[src/rtl/shift_add_mul64.sv]
// rtl/shift_add_mul64.sv - radix-2 iterative shift-add 64x64 multiplier, signed/unsigned
module brent_kung_add64 (
    input  logic [63:0] a,
    input  logic [63:0] b,
    output logic [64:0] sum
);
    logic [63:0] g0;
    logic [63:0] p0;
    logic [63:0] gx;
    logic [63:0] px;

    // In-place prefix tree: up-sweep builds power-of-two spans, down-sweep fills the rest.
    always_comb begin
        g0 = a & b;
        p0 = a ^ b;
        gx = g0;
        px = p0;
        for (int l = 0; l < 6; l++) begin
            for (int i = 0; i < 64; i++) begin
                if (((i + 1) & ((2 << l) - 1)) == 0) begin
                    gx[i] = gx[i] | (px[i] & gx[i - (1 << l)]);
                    px[i] = px[i] & px[i - (1 << l)];
                end
            end
        end
        for (int l = 4; l >= 0; l--) begin
            for (int i = 0; i < 64; i++) begin
                if ((i >= (2 << l)) && (((i + 1) & ((2 << l) - 1)) == (1 << l))) begin
                    gx[i] = gx[i] | (px[i] & gx[i - (1 << l)]);
                    px[i] = px[i] & px[i - (1 << l)];
                end
            end
        end
        sum = '0;
        sum[0] = p0[0];
        for (int i = 1; i < 64; i++) begin
            sum[i] = p0[i] ^ gx[i - 1];
        end
        sum[64] = gx[63];
    end
endmodule

module shift_add_mul64 #(
    parameter int WIDTH = 64
) (
    input  logic             clk,
    input  logic             rst,
    input  logic             flush,
    input  logic             in_valid,
    output logic             in_ready,
    input  logic             in_signed,
    input  logic [WIDTH-1:0] op_a,
    input  logic [WIDTH-1:0] op_b,
    output logic             out_valid,
    input  logic             out_ready,
    output logic [WIDTH-1:0] prod_hi,
    output logic [WIDTH-1:0] prod_lo
);
    typedef enum logic [1:0] {IDLE, BUSY, NEG, DONE} state_t;

    state_t      state;
    logic [5:0]  cnt;
    logic        neg;
    logic [63:0] acc_hi;
    logic [63:0] acc_lo;
    logic [63:0] mcand;
    logic [63:0] addend;
    logic [64:0] sum;

    // Two's complement without a carry chain: invert every bit above the lowest set bit.
    function automatic logic [127:0] negate128(input logic [127:0] x);
        logic [127:0] r;
        logic         seen;
        r    = '0;
        seen = 1'b0;
        for (int i = 0; i < 128; i++) begin
            r[i] = x[i] ^ seen;
            seen = seen | x[i];
        end
        return r;
    endfunction

    function automatic logic [63:0] abs64(input logic [63:0] x);
        logic [127:0] n;
        n = negate128({64'd0, x});
        return x[63] ? n[63:0] : x;
    endfunction

    assign addend = acc_lo[0] ? mcand : 64'd0;

    brent_kung_add64 u_add (
        .a   (acc_hi),
        .b   (addend),
        .sum (sum)
    );

    assign in_ready  = (state == IDLE);
    assign out_valid = (state == DONE);
    assign prod_hi   = acc_hi;
    assign prod_lo   = acc_lo;

    always_ff @(posedge clk) begin
        if (rst) begin
            state  <= IDLE;
            cnt    <= 6'd0;
            neg    <= 1'b0;
            acc_hi <= 64'd0;
            acc_lo <= 64'd0;
            mcand  <= 64'd0;
        end else if (flush) begin
            state <= IDLE;
        end else begin
            case (state)
                IDLE: begin
                    if (in_valid) begin
                        cnt    <= 6'd0;
                        acc_hi <= 64'd0;
                        if (in_signed) begin
                            mcand  <= abs64(op_a);
                            acc_lo <= abs64(op_b);
                            neg    <= op_a[63] ^ op_b[63];
                        end else begin
                            mcand  <= op_a;
                            acc_lo <= op_b;
                            neg    <= 1'b0;
                        end
                        state <= BUSY;
                    end
                end
                BUSY: begin
                    {acc_hi, acc_lo} <= {sum, acc_lo[63:1]};
                    cnt <= cnt + 6'd1;
                    if (cnt == 6'd63) begin
                        state <= neg ? NEG : DONE;
                    end
                end
                NEG: begin
                    {acc_hi, acc_lo} <= negate128({acc_hi, acc_lo});
                    state <= DONE;
                end
                DONE: begin
                    if (out_ready) begin
                        state <= IDLE;
                    end
                end
                default: state <= IDLE;
            endcase
        end
    end
endmodule

[config.mk]
export PLATFORM = ihp-sg13g2
export DESIGN_NAME = shift_add_mul64
export DESIGN_NICKNAME = d
export VERILOG_FILES = /design/src/rtl/shift_add_mul64.sv
export SDC_FILE = /design/constraint.sdc
export NUM_CORES = 1
export LEC_CHECK = 0
export BUFFER_PORTS_ARGS = -buffer_cell sg13g2_buf_1
export CORE_MARGIN = 20
export CORE_UTILIZATION = 51
export CTS_BUF_LIST = sg13g2_buf_8
export DETAILED_ROUTE_END_ITERATION = 7
export PLACE_DENSITY = 0.67
export SLEW_MARGIN = 10
export SYNTH_ARGS = -nofsm -noshare
export SYNTH_HDL_FRONTEND = slang
export SYNTH_SLANG_ARGS = --single-unit
export TNS_END_PERCENT = 30
[constraint.sdc]
create_clock -name clk -period 4.92 [get_ports clk]
set_clock_uncertainty 0.15 [all_clocks]
set_input_delay 0 -clock clk [delete_from_list [all_inputs] [get_ports clk]]
set_output_delay 0 -clock clk [all_outputs]
set_load 0.02 [all_outputs]
==> impl_metrics.csv, run 1 <==
group,metric,value,unit
outcome,status,"completed",
floorplan,core_region_area,0.0707,mm2
worst_hold_path,hp-class,"input port to flop",
floorplan,die_w,308,um
sta,fin_ws,0.329,ns
sta,max_freq,218,MHz
floorplan,dieArea,0.0946,mm2
logic_synthesis,ys_seq_area_frac,0.270,
logic_synthesis,ys_types,40,
cts,clockBufferDepth,3,
setup_path,path_cells,"buf_1 > buf_1 > and3_1 > nor3_1 > o21ai_1 > o21ai_1 > a221oi_1 > nor4_1 > nand3b_1 > o21ai_1 > nand3_1 > a221oi_1 > o21ai_1 > nand4_1 > and3_1 > a221oi_1 > or4_1 > o21ai_1 > nand4_1 > nor3_2 > or4_1 > nand4_1 > mux2_1 > nand3_1",
logic_synthesis,synth.cell_area,0.0365,mm2
sta,setup_viol,0,
global_route,grt-ovfl-total,0,
cts,clk_latency,0.29,ns
routing,drt_wl_total,95.9,mm
routing,vias_per_cell,6.39,
logic_synthesis,synthTopCellsByArea,"dfrbpq_1 (27%), o21ai_1 (9.4%), nor2_1 (7.6%)",
logic_synthesis,synth_top_cell_by_area,"dfrbpq_1",
pwr,peakVddDrop,1870,uV
global_route,antenna_found_initial,0,
pwr,power,3.96,mW
global_route,grt_usage,0.129,
global_route,busiest_layer,"Metal2",
routing,first_pass_iters,5,
flow_run,max_cap_viol_count,0,
cts,cts.sinks,201,
sta,rsz0062_at_grt,"true",
sta,hold_slack,0.0371,ns
global_route,grt_pass1_wl,146,mm
sta,drv_fanout,0,
setup_path,crit_family,"simple AND/OR/NAND/NOR gates",
global_route,grt_max_degree,9,
setup_path,cpMaxStageDelayCell,"a221oi_1",
placement,pre_cts_ws,0.452,ns
final_layout,fin_nets,3646,
final_layout,area_growth,12.4,%
pwr,powerDensity,96.4,mW/mm2
cts,root_buffer,"buf_8",
setup_path,cp.required,4.94,ns
setup_path,cp_num_buf_inv,2,
floorplan,n_tap_cell,0,
cts,ctsHtreeMaxLevel,2,
final_layout,design_area,0.0410,mm2
global_route,grtUsagemetal3,0.200,
placement,hpwlAfterDp,76.5,mm
routing,drc,0,
logic_synthesis,ys_ff_latch,201,
sta,worstMarginPinSlew,0.706,ns
logic_synthesis,synth_top_area_frac,0.270,
sta,period_minus_slack,4.59,ns
pwr,p_leak,2020,nW
logic_synthesis,avgSynthCellArea,12.1,um2
setup_path,slowest_delay,0.41,ns
final_layout,fill_cells,4091,
routing,ant_nets,0,
setup_path,critPathCaptureType,"flop",
final_layout,drive_gt1_frac,0.0239,
setup_path,path_max_fanout,8,
sta,fin_crit_sh,0.933,
global_route,use_metal2,0.320,
sta,relSlewSlack,0.718,
global_route,grt_pass1_vias,21686,
cts,cts_tree,"built",
cts,cts_buffers,31,
final_layout,fin_util,0.580,
placement,placed_area,0.0383,mm2
routing,drt_iter0_drc,1735,
setup_path,cp_common_cell,"o21ai_1",
placement,io_buffers,263,
cts,clkSlewWorstSetupHoldPaths,0.04,ns
logic_synthesis,syn_inst,3022,
floorplan,ioPinCount,264,
setup_path,timing_worst_setup_path_type,"flop to flop",
routing,wl_per_cell,27.3,um
placement,gp_congestion,0.551,
setup_path,startpoint_type,"flop",
floorplan,die_y,308,um
final_layout,num_antenna_cells,0,
sta,drv_slew,0,
setup_path,crit_arrival,4.61,ns
global_route,grt_use_metal4,0.00742,
floorplan,placementRows,70,
routing,dr_total_vias,22466,
logic_synthesis,yosysWarnings,1,
sta,hold_viol_final,0,
floorplan,initial_core_util,0.516,
-- where the power goes --
part           switching, mW  internal, mW
logic                  0.356         0.248
clock network          0.471         0.499
registers             0.0775          2.30
-- synth_stat cells, drive strengths merged --
cell type and n:
a21o 53, a21oi 263, a221oi 52, a22oi 91, and2 56, and3 17, and4 8, buf 389
dfrbpq 201, inv 129, mux2 3, nand2 240, nand2b 54, nand3 68, nand3b 22, nand4 30
nor2 390, nor2b 34, nor3 174, nor4 39, o21ai 379, or2 49, or3 29, or4 9
tiehi 1, xnor2 169, xor2 73
-- cells in the final DEF (no fill, tap or decap), drive strengths merged --
cell type / n
xor2: 73
dlygate4sd3: 118
nand3b: 22
or2: 49
nand2b: 54
a21o: 53
a21oi: 263
nor4: 39
or3: 29
or4: 9
xnor2: 169
nand4: 30
nor2b: 34
o21ai: 379
buf: 561
and2: 56
nor3: 174
and3: 17
nand2: 240
and4: 8
tiehi: 201
inv: 134
dfrbpq: 201
a22oi: 91
mux2: 3
nor2: 390
nand3: 68
a221oi: 52
-- kinds of logic after synthesis --
family | Yosys count | synth area share
flip-flops | 201 | 0.270
XOR/XNOR | 242 | 0.0962
AND/OR/NAND/NOR | 1219 | 0.290
other | 1 | 0.000199
multiplexers | 3 | 0.00149
buffers and inverters | 518 | 0.115
AO/OA/AOI/OAI | 838 | 0.227
-- per-layer routing --
metal   vias up  wire [um]
Metal2    10351      47500
Metal3      968      41900
Metal5        -        102
Metal1    11128          -
Metal4       19       6460
-- final timing paths --
kind | cells past startpoint | slack, ns | end | from
max | 24 | 0.33 | prod_hi[61] | prod_lo[0]
min | 4 | 0.04 | mcand[48] | in_valid
max reg2reg | 24 | 0.33 | prod_hi[61] | prod_lo[0]
min reg2reg | 2 | 0.17 | mcand[36] | mcand[36]
-- sequential cells by signal (all words and copies together) (netlist names) --
name / count
neg: 1
state: 2
prod_lo: 64
prod_hi: 64
mcand: 64
cnt: 6
-- stage by stage --
stage,cells,setup TNS (ns)
after global placement,3360,0
after global routing,3517,-0.0684
final,3517,0
after CTS,3516,0
after detailed placement,3360,0
after floorplan,3222,0
-- timing repair --
item,4_1_cts,5_1_grt
gates resized for setup,0,1
setup buffers,0,1
hold buffers,118,0
setup endpoints to repair,0,7
endpoints found under the hold margin,87,0
-- cell type report --
type                    instances  area, um2  share of cell area
clock buffers                  33        778              0.0190
clock inverters                 5       30.8            0.000752
inverters                     129        709              0.0173
flip-flops and latches        201       9850               0.240
tie cells                     201       1460              0.0355
repair buffers                646       5770               0.141
multi-input cells            2302      22400               0.547
-- tightest hold or removal path: stages --
cell and delay [ns]:
buf_1 0.07, nand3_1 0.18, nor2_1 0.09, nor3_1 0.07
No activity file was read; power rests on OpenSTA's default activity.
==> run 2: changes to the inputs <==
--- a/config.mk
+++ b/config.mk
@@ -6,11 +6,13 @@
 export NUM_CORES = 1
 export LEC_CHECK = 0
 export BUFFER_PORTS_ARGS = -buffer_cell sg13g2_buf_1
+export CELL_PAD_IN_SITES_DETAIL_PLACEMENT = 1
+export CELL_PAD_IN_SITES_GLOBAL_PLACEMENT = 1
 export CORE_MARGIN = 20
-export CORE_UTILIZATION = 51
+export CORE_UTILIZATION = 47
 export CTS_BUF_LIST = sg13g2_buf_8
 export DETAILED_ROUTE_END_ITERATION = 7
-export PLACE_DENSITY = 0.67
+export PLACE_DENSITY = 0.81
 export SLEW_MARGIN = 10
 export SYNTH_ARGS = -nofsm -noshare
 export SYNTH_HDL_FRONTEND = slang
==> run 2 against run 1 <==
- global-route usage increased by 0.49 points
- count of clock-buffer cells in the layout unchanged
- via count increased by 0.65%
- critical path depth up 1
- highest routed layer unchanged
- combinational power up 3%
- routed wire length up 11%
- largest power group unchanged
- register-to-register slack lost 0.02 ns
- clock power rose by 0.7%
- sequential cell count stayed put
- critical endpoint unchanged
==> impl_metrics.csv, run 2 (synthesis results as in run 1) <==
group,metric,value,unit
outcome,status,"completed",
floorplan,core_region_area,0.0768,mm2
worst_hold_path,hp-class,"input port to flop",
final_layout,num_antenna_cells,0,
flow_run,max_cap_viol_count,0,
placement,gp_congestion,0.545,
cts,root_buffer,"buf_8",
placement,hpwlAfterDp,85.6,mm
cts,cts_buffers,31,
floorplan,die_y,319,um
cts,ctsHtreeMaxLevel,2,
floorplan,die_w,319,um
setup_path,path_max_fanout,8,
placement,io_buffers,263,
sta,relSlewSlack,0.711,
floorplan,initial_core_util,0.475,
setup_path,timing_worst_setup_path_type,"flop to flop",
placement,pre_cts_ws,0.366,ns
placement,placedCellCount,3357,
sta,period_minus_slack,4.61,ns
cts,cts.sinks,201,
routing,ant_nets,0,
floorplan,dieArea,0.102,mm2
sta,drv_slew,0,
global_route,grt-ovfl-total,0,
floorplan,placementRows,73,
global_route,grt_pass1_vias,22593,
setup_path,startpoint_type,"flop",
pwr,p_leak,2020,nW
final_layout,area_growth,12.2,%
routing,drt_iter0_drc,1436,
cts,clockBufferDepth,3,
global_route,grt_max_degree,9,
final_layout,layout.cells.most_common,"buf_1",
floorplan,n_tap_cell,0,
setup_path,critPathCaptureType,"flop",
final_layout,fin_util,0.533,
setup_path,crit_arrival,4.63,ns
final_layout,drive_gt1_frac,0.0248,
pwr,peakVddDrop,2990,uV
final_layout,final_cell_mix,"buf_1 (522), nor2_1 (381), o21ai_1 (379)",
setup_path,cp.required,4.94,ns
routing,first_pass_iters,5,
global_route,antenna_found_initial,0,
cts,cts_tree,"built",
floorplan,ioPinCount,264,
global_route,grt_usage,0.134,
sta,hold_viol_final,0,
final_layout,seq_area,0.00985,mm2
sta,drv_fanout,0,
final_layout,final_cells,3509,
sta,worstMarginPinSlew,0.724,ns
pwr,powerDensity,97.2,mW/mm2
routing,drt_wl_total,107,mm
routing,wl_per_cell,30.4,um
routing,vias_per_cell,6.44,
sta,max_freq,217,MHz
final_layout,fill_cells,5900,
final_layout,fin_nets,3640,
sta,setup_tns,0,ns
routing,dr_total_vias,22612,
routing,drc,0,
cts,clk_latency,0.29,ns
sta,fin_crit_sh,0.936,
global_route,grt_pass1_wl,163,mm
final_layout,multi_input_area,0.0224,mm2
sta,setup_viol,0,
sta,fin_ws,0.313,ns
sta,rsz0062_at_grt,"false",
cts,clkSlewWorstSetupHoldPaths,0.04,ns
[run 2: changes by cell type in the layout (fill, tap and decap cells not counted)]
cell and delta:
inv_2 -1, inv_1 -2, dlygate4sd3_1 -6, buf_4 +1, buf_1 -3, buf_2 +2, inv_4 +1
[run 2: routing by layer]
metal | track usage | vias up | wire, um
Metal5 | 0 | - | 101
Metal4 | 0.00369 | 17 | 5680
Metal2 | 0.344 | 10727 | 55700
Metal3 | 0.201 | 736 | 45100
Metal1 | - | 11132 | -
[run 2: final timing paths]
path / from / endpoint / slack [ns] / cells after the start
worst max-delay path: prod_lo[0] / prod_hi[61] / 0.31 / 25
worst min-delay path: op_b[57] / prod_lo[57] / 0.03 / 6
worst max register to register: prod_lo[0] / prod_hi[61] / 0.31 / 25
worst min register to register: cnt[4] / cnt[4] / 0.18 / 2
[run 2: final cells by class]
class	instances	share of cell area
Multi-Input combinational cell	2302	0.548
Sequential cell	201	0.240
Timing Repair Buffer	640	0.139
Tie cell	201	0.0356
Clock buffer	33	0.0190
Inverter	129	0.0173
Clock inverter	3	0.000576
[run 2: power breakdown]
group | internal, mW | switching (mW) | total (mW)
registers | 2.30 | 0.0775 | 2.38
clock network | 0.498 | 0.478 | 0.978
logic | 0.245 | 0.375 | 0.621
[run 2: repair_timing]
item	in CTS	in global routing
hold buffers	112	0
hold endpoints to repair	80	0
gates resized for setup	0	2
endpoints found under the setup margin	0	10
setup buffers	0	4
[run 2: worst max-delay path, stage by stage, from the launching register on]
cell      delay, ns
dfrbpq_1       0.30
buf_2          0.16
buf_1          0.17
and3_1         0.17
nor3_1         0.07
o21ai_1        0.07
o21ai_1        0.17
a221oi_1       0.27
nor4_1         0.12
nand3b_1       0.14
o21ai_1        0.24
nand3_1        0.25
a221oi_1       0.31
o21ai_1        0.18
nand4_1        0.09
buf_4          0.11
and3_1         0.11
a221oi_1       0.11
or4_1          0.29
o21ai_1        0.12
nand4_1        0.19
nor3_2         0.19
or4_1          0.14
nand4_1        0.12
mux2_1         0.17
nand3_1        0.07
[run 2: per-stage QoR]
step / area, um2 / hold WS (ns) / power, mW
final: 40900 / 0.0298 / 3.98
after global routing: 40900 / 0.0240 / 4.12
after CTS: 40900 / 0.00407 / 3.97
after detailed placement: 38300 / 0.0710 / 2.94
after global placement: 38300 / 0.0655 / 2.92
after floorplan: 38000 / 0.00634 / 2.76
==> run 3: changes to the inputs <==
--- a/config.mk
+++ b/config.mk
@@ -9,10 +9,10 @@
 export CELL_PAD_IN_SITES_DETAIL_PLACEMENT = 1
 export CELL_PAD_IN_SITES_GLOBAL_PLACEMENT = 1
 export CORE_MARGIN = 20
-export CORE_UTILIZATION = 47
+export CORE_UTILIZATION = 50
 export CTS_BUF_LIST = sg13g2_buf_8
 export DETAILED_ROUTE_END_ITERATION = 7
-export PLACE_DENSITY = 0.81
+export PLACE_DENSITY = 0.85
 export SLEW_MARGIN = 10
 export SYNTH_ARGS = -nofsm -noshare
 export SYNTH_HDL_FRONTEND = slang
==> constraint.sdc (replaced) <==
create_clock -name clk -period 5.39 [get_ports clk]
set_clock_uncertainty 0.15 [all_clocks]
set_input_delay 0 -clock clk [delete_from_list [all_inputs] [get_ports clk]]
set_output_delay 0 -clock clk [all_outputs]
set_load 0.02 [all_outputs]
==> run 3 against run 2 <==
- critical path depth down 1
- routed wire length up 1.1%
- final area down 0.20%
- largest power group unchanged
- combinational power down 8.4%
- sequential cell count unchanged
- via count up 1.3%
- first-iteration DRC count up 7.1%
- sequential share of layout area about the same
- critical endpoint is now prod_hi[59]
- global-route usage up 0.84 points
- highest routed layer unchanged
==> impl_metrics.csv, run 3 (synthesis results as in run 1) <==
group,metric,value,unit
sta,hold_viol_final,0,
sta,period_minus_slack,5.01,ns
cts,clockBufferDepth,3,
sta,setup_viol,0,
worst_hold_path,holdPathStages,6,
pwr,p_leak,1690,nW
pwr,powerDensity,88.8,mW/mm2
final_layout,area_growth,11.9,%
routing,drc,0,
global_route,antenna_found_initial,0,
sta,drv_fanout,0,
floorplan,n_tap_cell,0,
placement,hpwlAfterDp,84.9,mm
sta,fin_crit_sh,0.929,
routing,vias_per_cell,6.53,
final_layout,fin_util,0.572,
cts,ctsHtreeMaxLevel,2,
final_layout,design_area,0.0409,mm2
cts,cts.sinks,201,
sta,rsz0062_at_grt,"false",
global_route,grt_pass1_wl,165,mm
final_layout,layout.cells.most_common,"buf_1",
sta,relSlewSlack,0.762,
placement,gp_congestion,0.560,
setup_path,worstRegToRegCells,24,
floorplan,core_region_area,0.0714,mm2
final_layout,fill_cells,5430,
placement,io_buffers,263,
cts,clk_latency,0.29,ns
floorplan,initial_core_util,0.511,
placement,placedCellCount,3362,
routing,first_pass_iters,5,
cts,cts_setup_buffers,0,
final_layout,final_cell_mix,"buf_1 (529), nor2_1 (381), o21ai_1 (379)",
sta,max_freq,200,MHz
sta,drv_slew,0,
global_route,grt_usage,0.142,
sta,setup_tns,0,ns
setup_path,startpoint_type,"flop",
routing,ant_nets,0,
pwr,peakVddDrop,2860,uV
worst_hold_path,hp-class,"input port to flop",
cts,ctsResizeCount,0,
setup_path,cp.required,5.39,ns
setup_path,critPathCaptureType,"flop",
cts,ctsHoldBuffers,108,
cts,cts_tree,"built",
global_route,grt-ovfl-total,0,
cts,clkSlewWorstSetupHoldPaths,0.04,ns
final_layout,fin_nets,3637,
final_layout,final_cells,3508,
cts,root_buffer,"buf_8",
global_route,grt_max_degree,9,
global_route,grt_pass1_vias,22823,
setup_path,timing_worst_setup_path_type,"flop to flop",
routing,dr_total_vias,22915,
routing,drt_iter0_drc,1538,
floorplan,dieArea,0.0962,mm2
pwr,power,3.63,mW
final_layout,drive_gt1_frac,0.0228,
setup_path,path_max_fanout,8,
floorplan,ioPinCount,264,
placement,placed_area,0.0383,mm2
setup_path,crit_arrival,5.01,ns
routing,drt_wl_total,108,mm
cts,cts_buffers,31,
routing,wl_per_cell,30.7,um
floorplan,die_w,310,um
sta,worstMarginPinSlew,0.596,ns
final_layout,num_antenna_cells,0,
flow_run,max_cap_viol_count,0,
outcome,status,"completed",
floorplan,placementRows,70,
floorplan,die_y,310,um
==> run 3: cell types whose count changed in the layout (fill, tap and decap cells not counted), sizes merged <==
cell	delta
dlygate4sd3	-4
buf	+1
inv	+2
==> run 3: routing by layer <==
layer	up-vias	routed length, um	track usage
Metal3	909	45200	0.210
Metal1	11124	-	-
Metal4	9	7430	0.0135
Metal5	-	48	0
Metal2	10873	55200	0.361
==> run 3: worst max-delay path, cell delays in order, from the launching register on <==
cell	delay, ns
dfrbpq_1	0.20
buf_1	0.19
buf_1	0.17
buf_1	0.18
a21oi_1	0.12
nor3_1	0.22
nand3_1	0.15
a221oi_1	0.47
a21o_2	0.25
a221oi_1	0.11
nand3b_1	0.21
nand3_1	0.16
a221oi_1	0.28
o21ai_1	0.23
nand4_1	0.25
a21o_1	0.16
a221oi_1	0.23
or4_1	0.26
a22oi_1	0.15
nand2_1	0.08
a221oi_1	0.10
nor4_2	0.20
xnor2_1	0.14
nand2_1	0.07
a221oi_1	0.13
==> run 3: stage by stage <==
step / hold WS [ns] / setup WS (ns)
after floorplan: 0.00634 / 1.61
after global placement: 0.0583 / 0.833
after detailed placement: 0.0663 / 0.572
after CTS: 0.00643 / 0.562
after global routing: 0.0318 / 0.0495
final: 0.0375 / 0.381
==> run 3: cell type report <==
cell class | count | area [um2] | share of cell area
timing repair buffer | 637 | 5600 | 0.137
sequential | 201 | 9850 | 0.241
tie | 201 | 1460 | 0.0357
clock inverter | 5 | 30.8 | 0.000755
multi-input combinational | 2302 | 22400 | 0.549
inverter | 129 | 709 | 0.0174
clock buffer | 33 | 778 | 0.0190
==> run 3: power breakdown <==
part / switching, mW / internal, mW
Clock: 0.431 / 0.455
Sequential: 0.0708 / 2.10
Combinational: 0.347 / 0.221
Total: 0.849 / 2.78
==> run 3: worst paths after layout <==
check	from	end	slack, ns
worst max register to register	prod_lo[0]	prod_hi[59]	0.38
worst max-delay path	prod_lo[0]	prod_hi[59]	0.38
worst min-delay path	op_b[34]	prod_lo[34]	0.04
worst min register to register	mcand[37]	mcand[37]	0.18
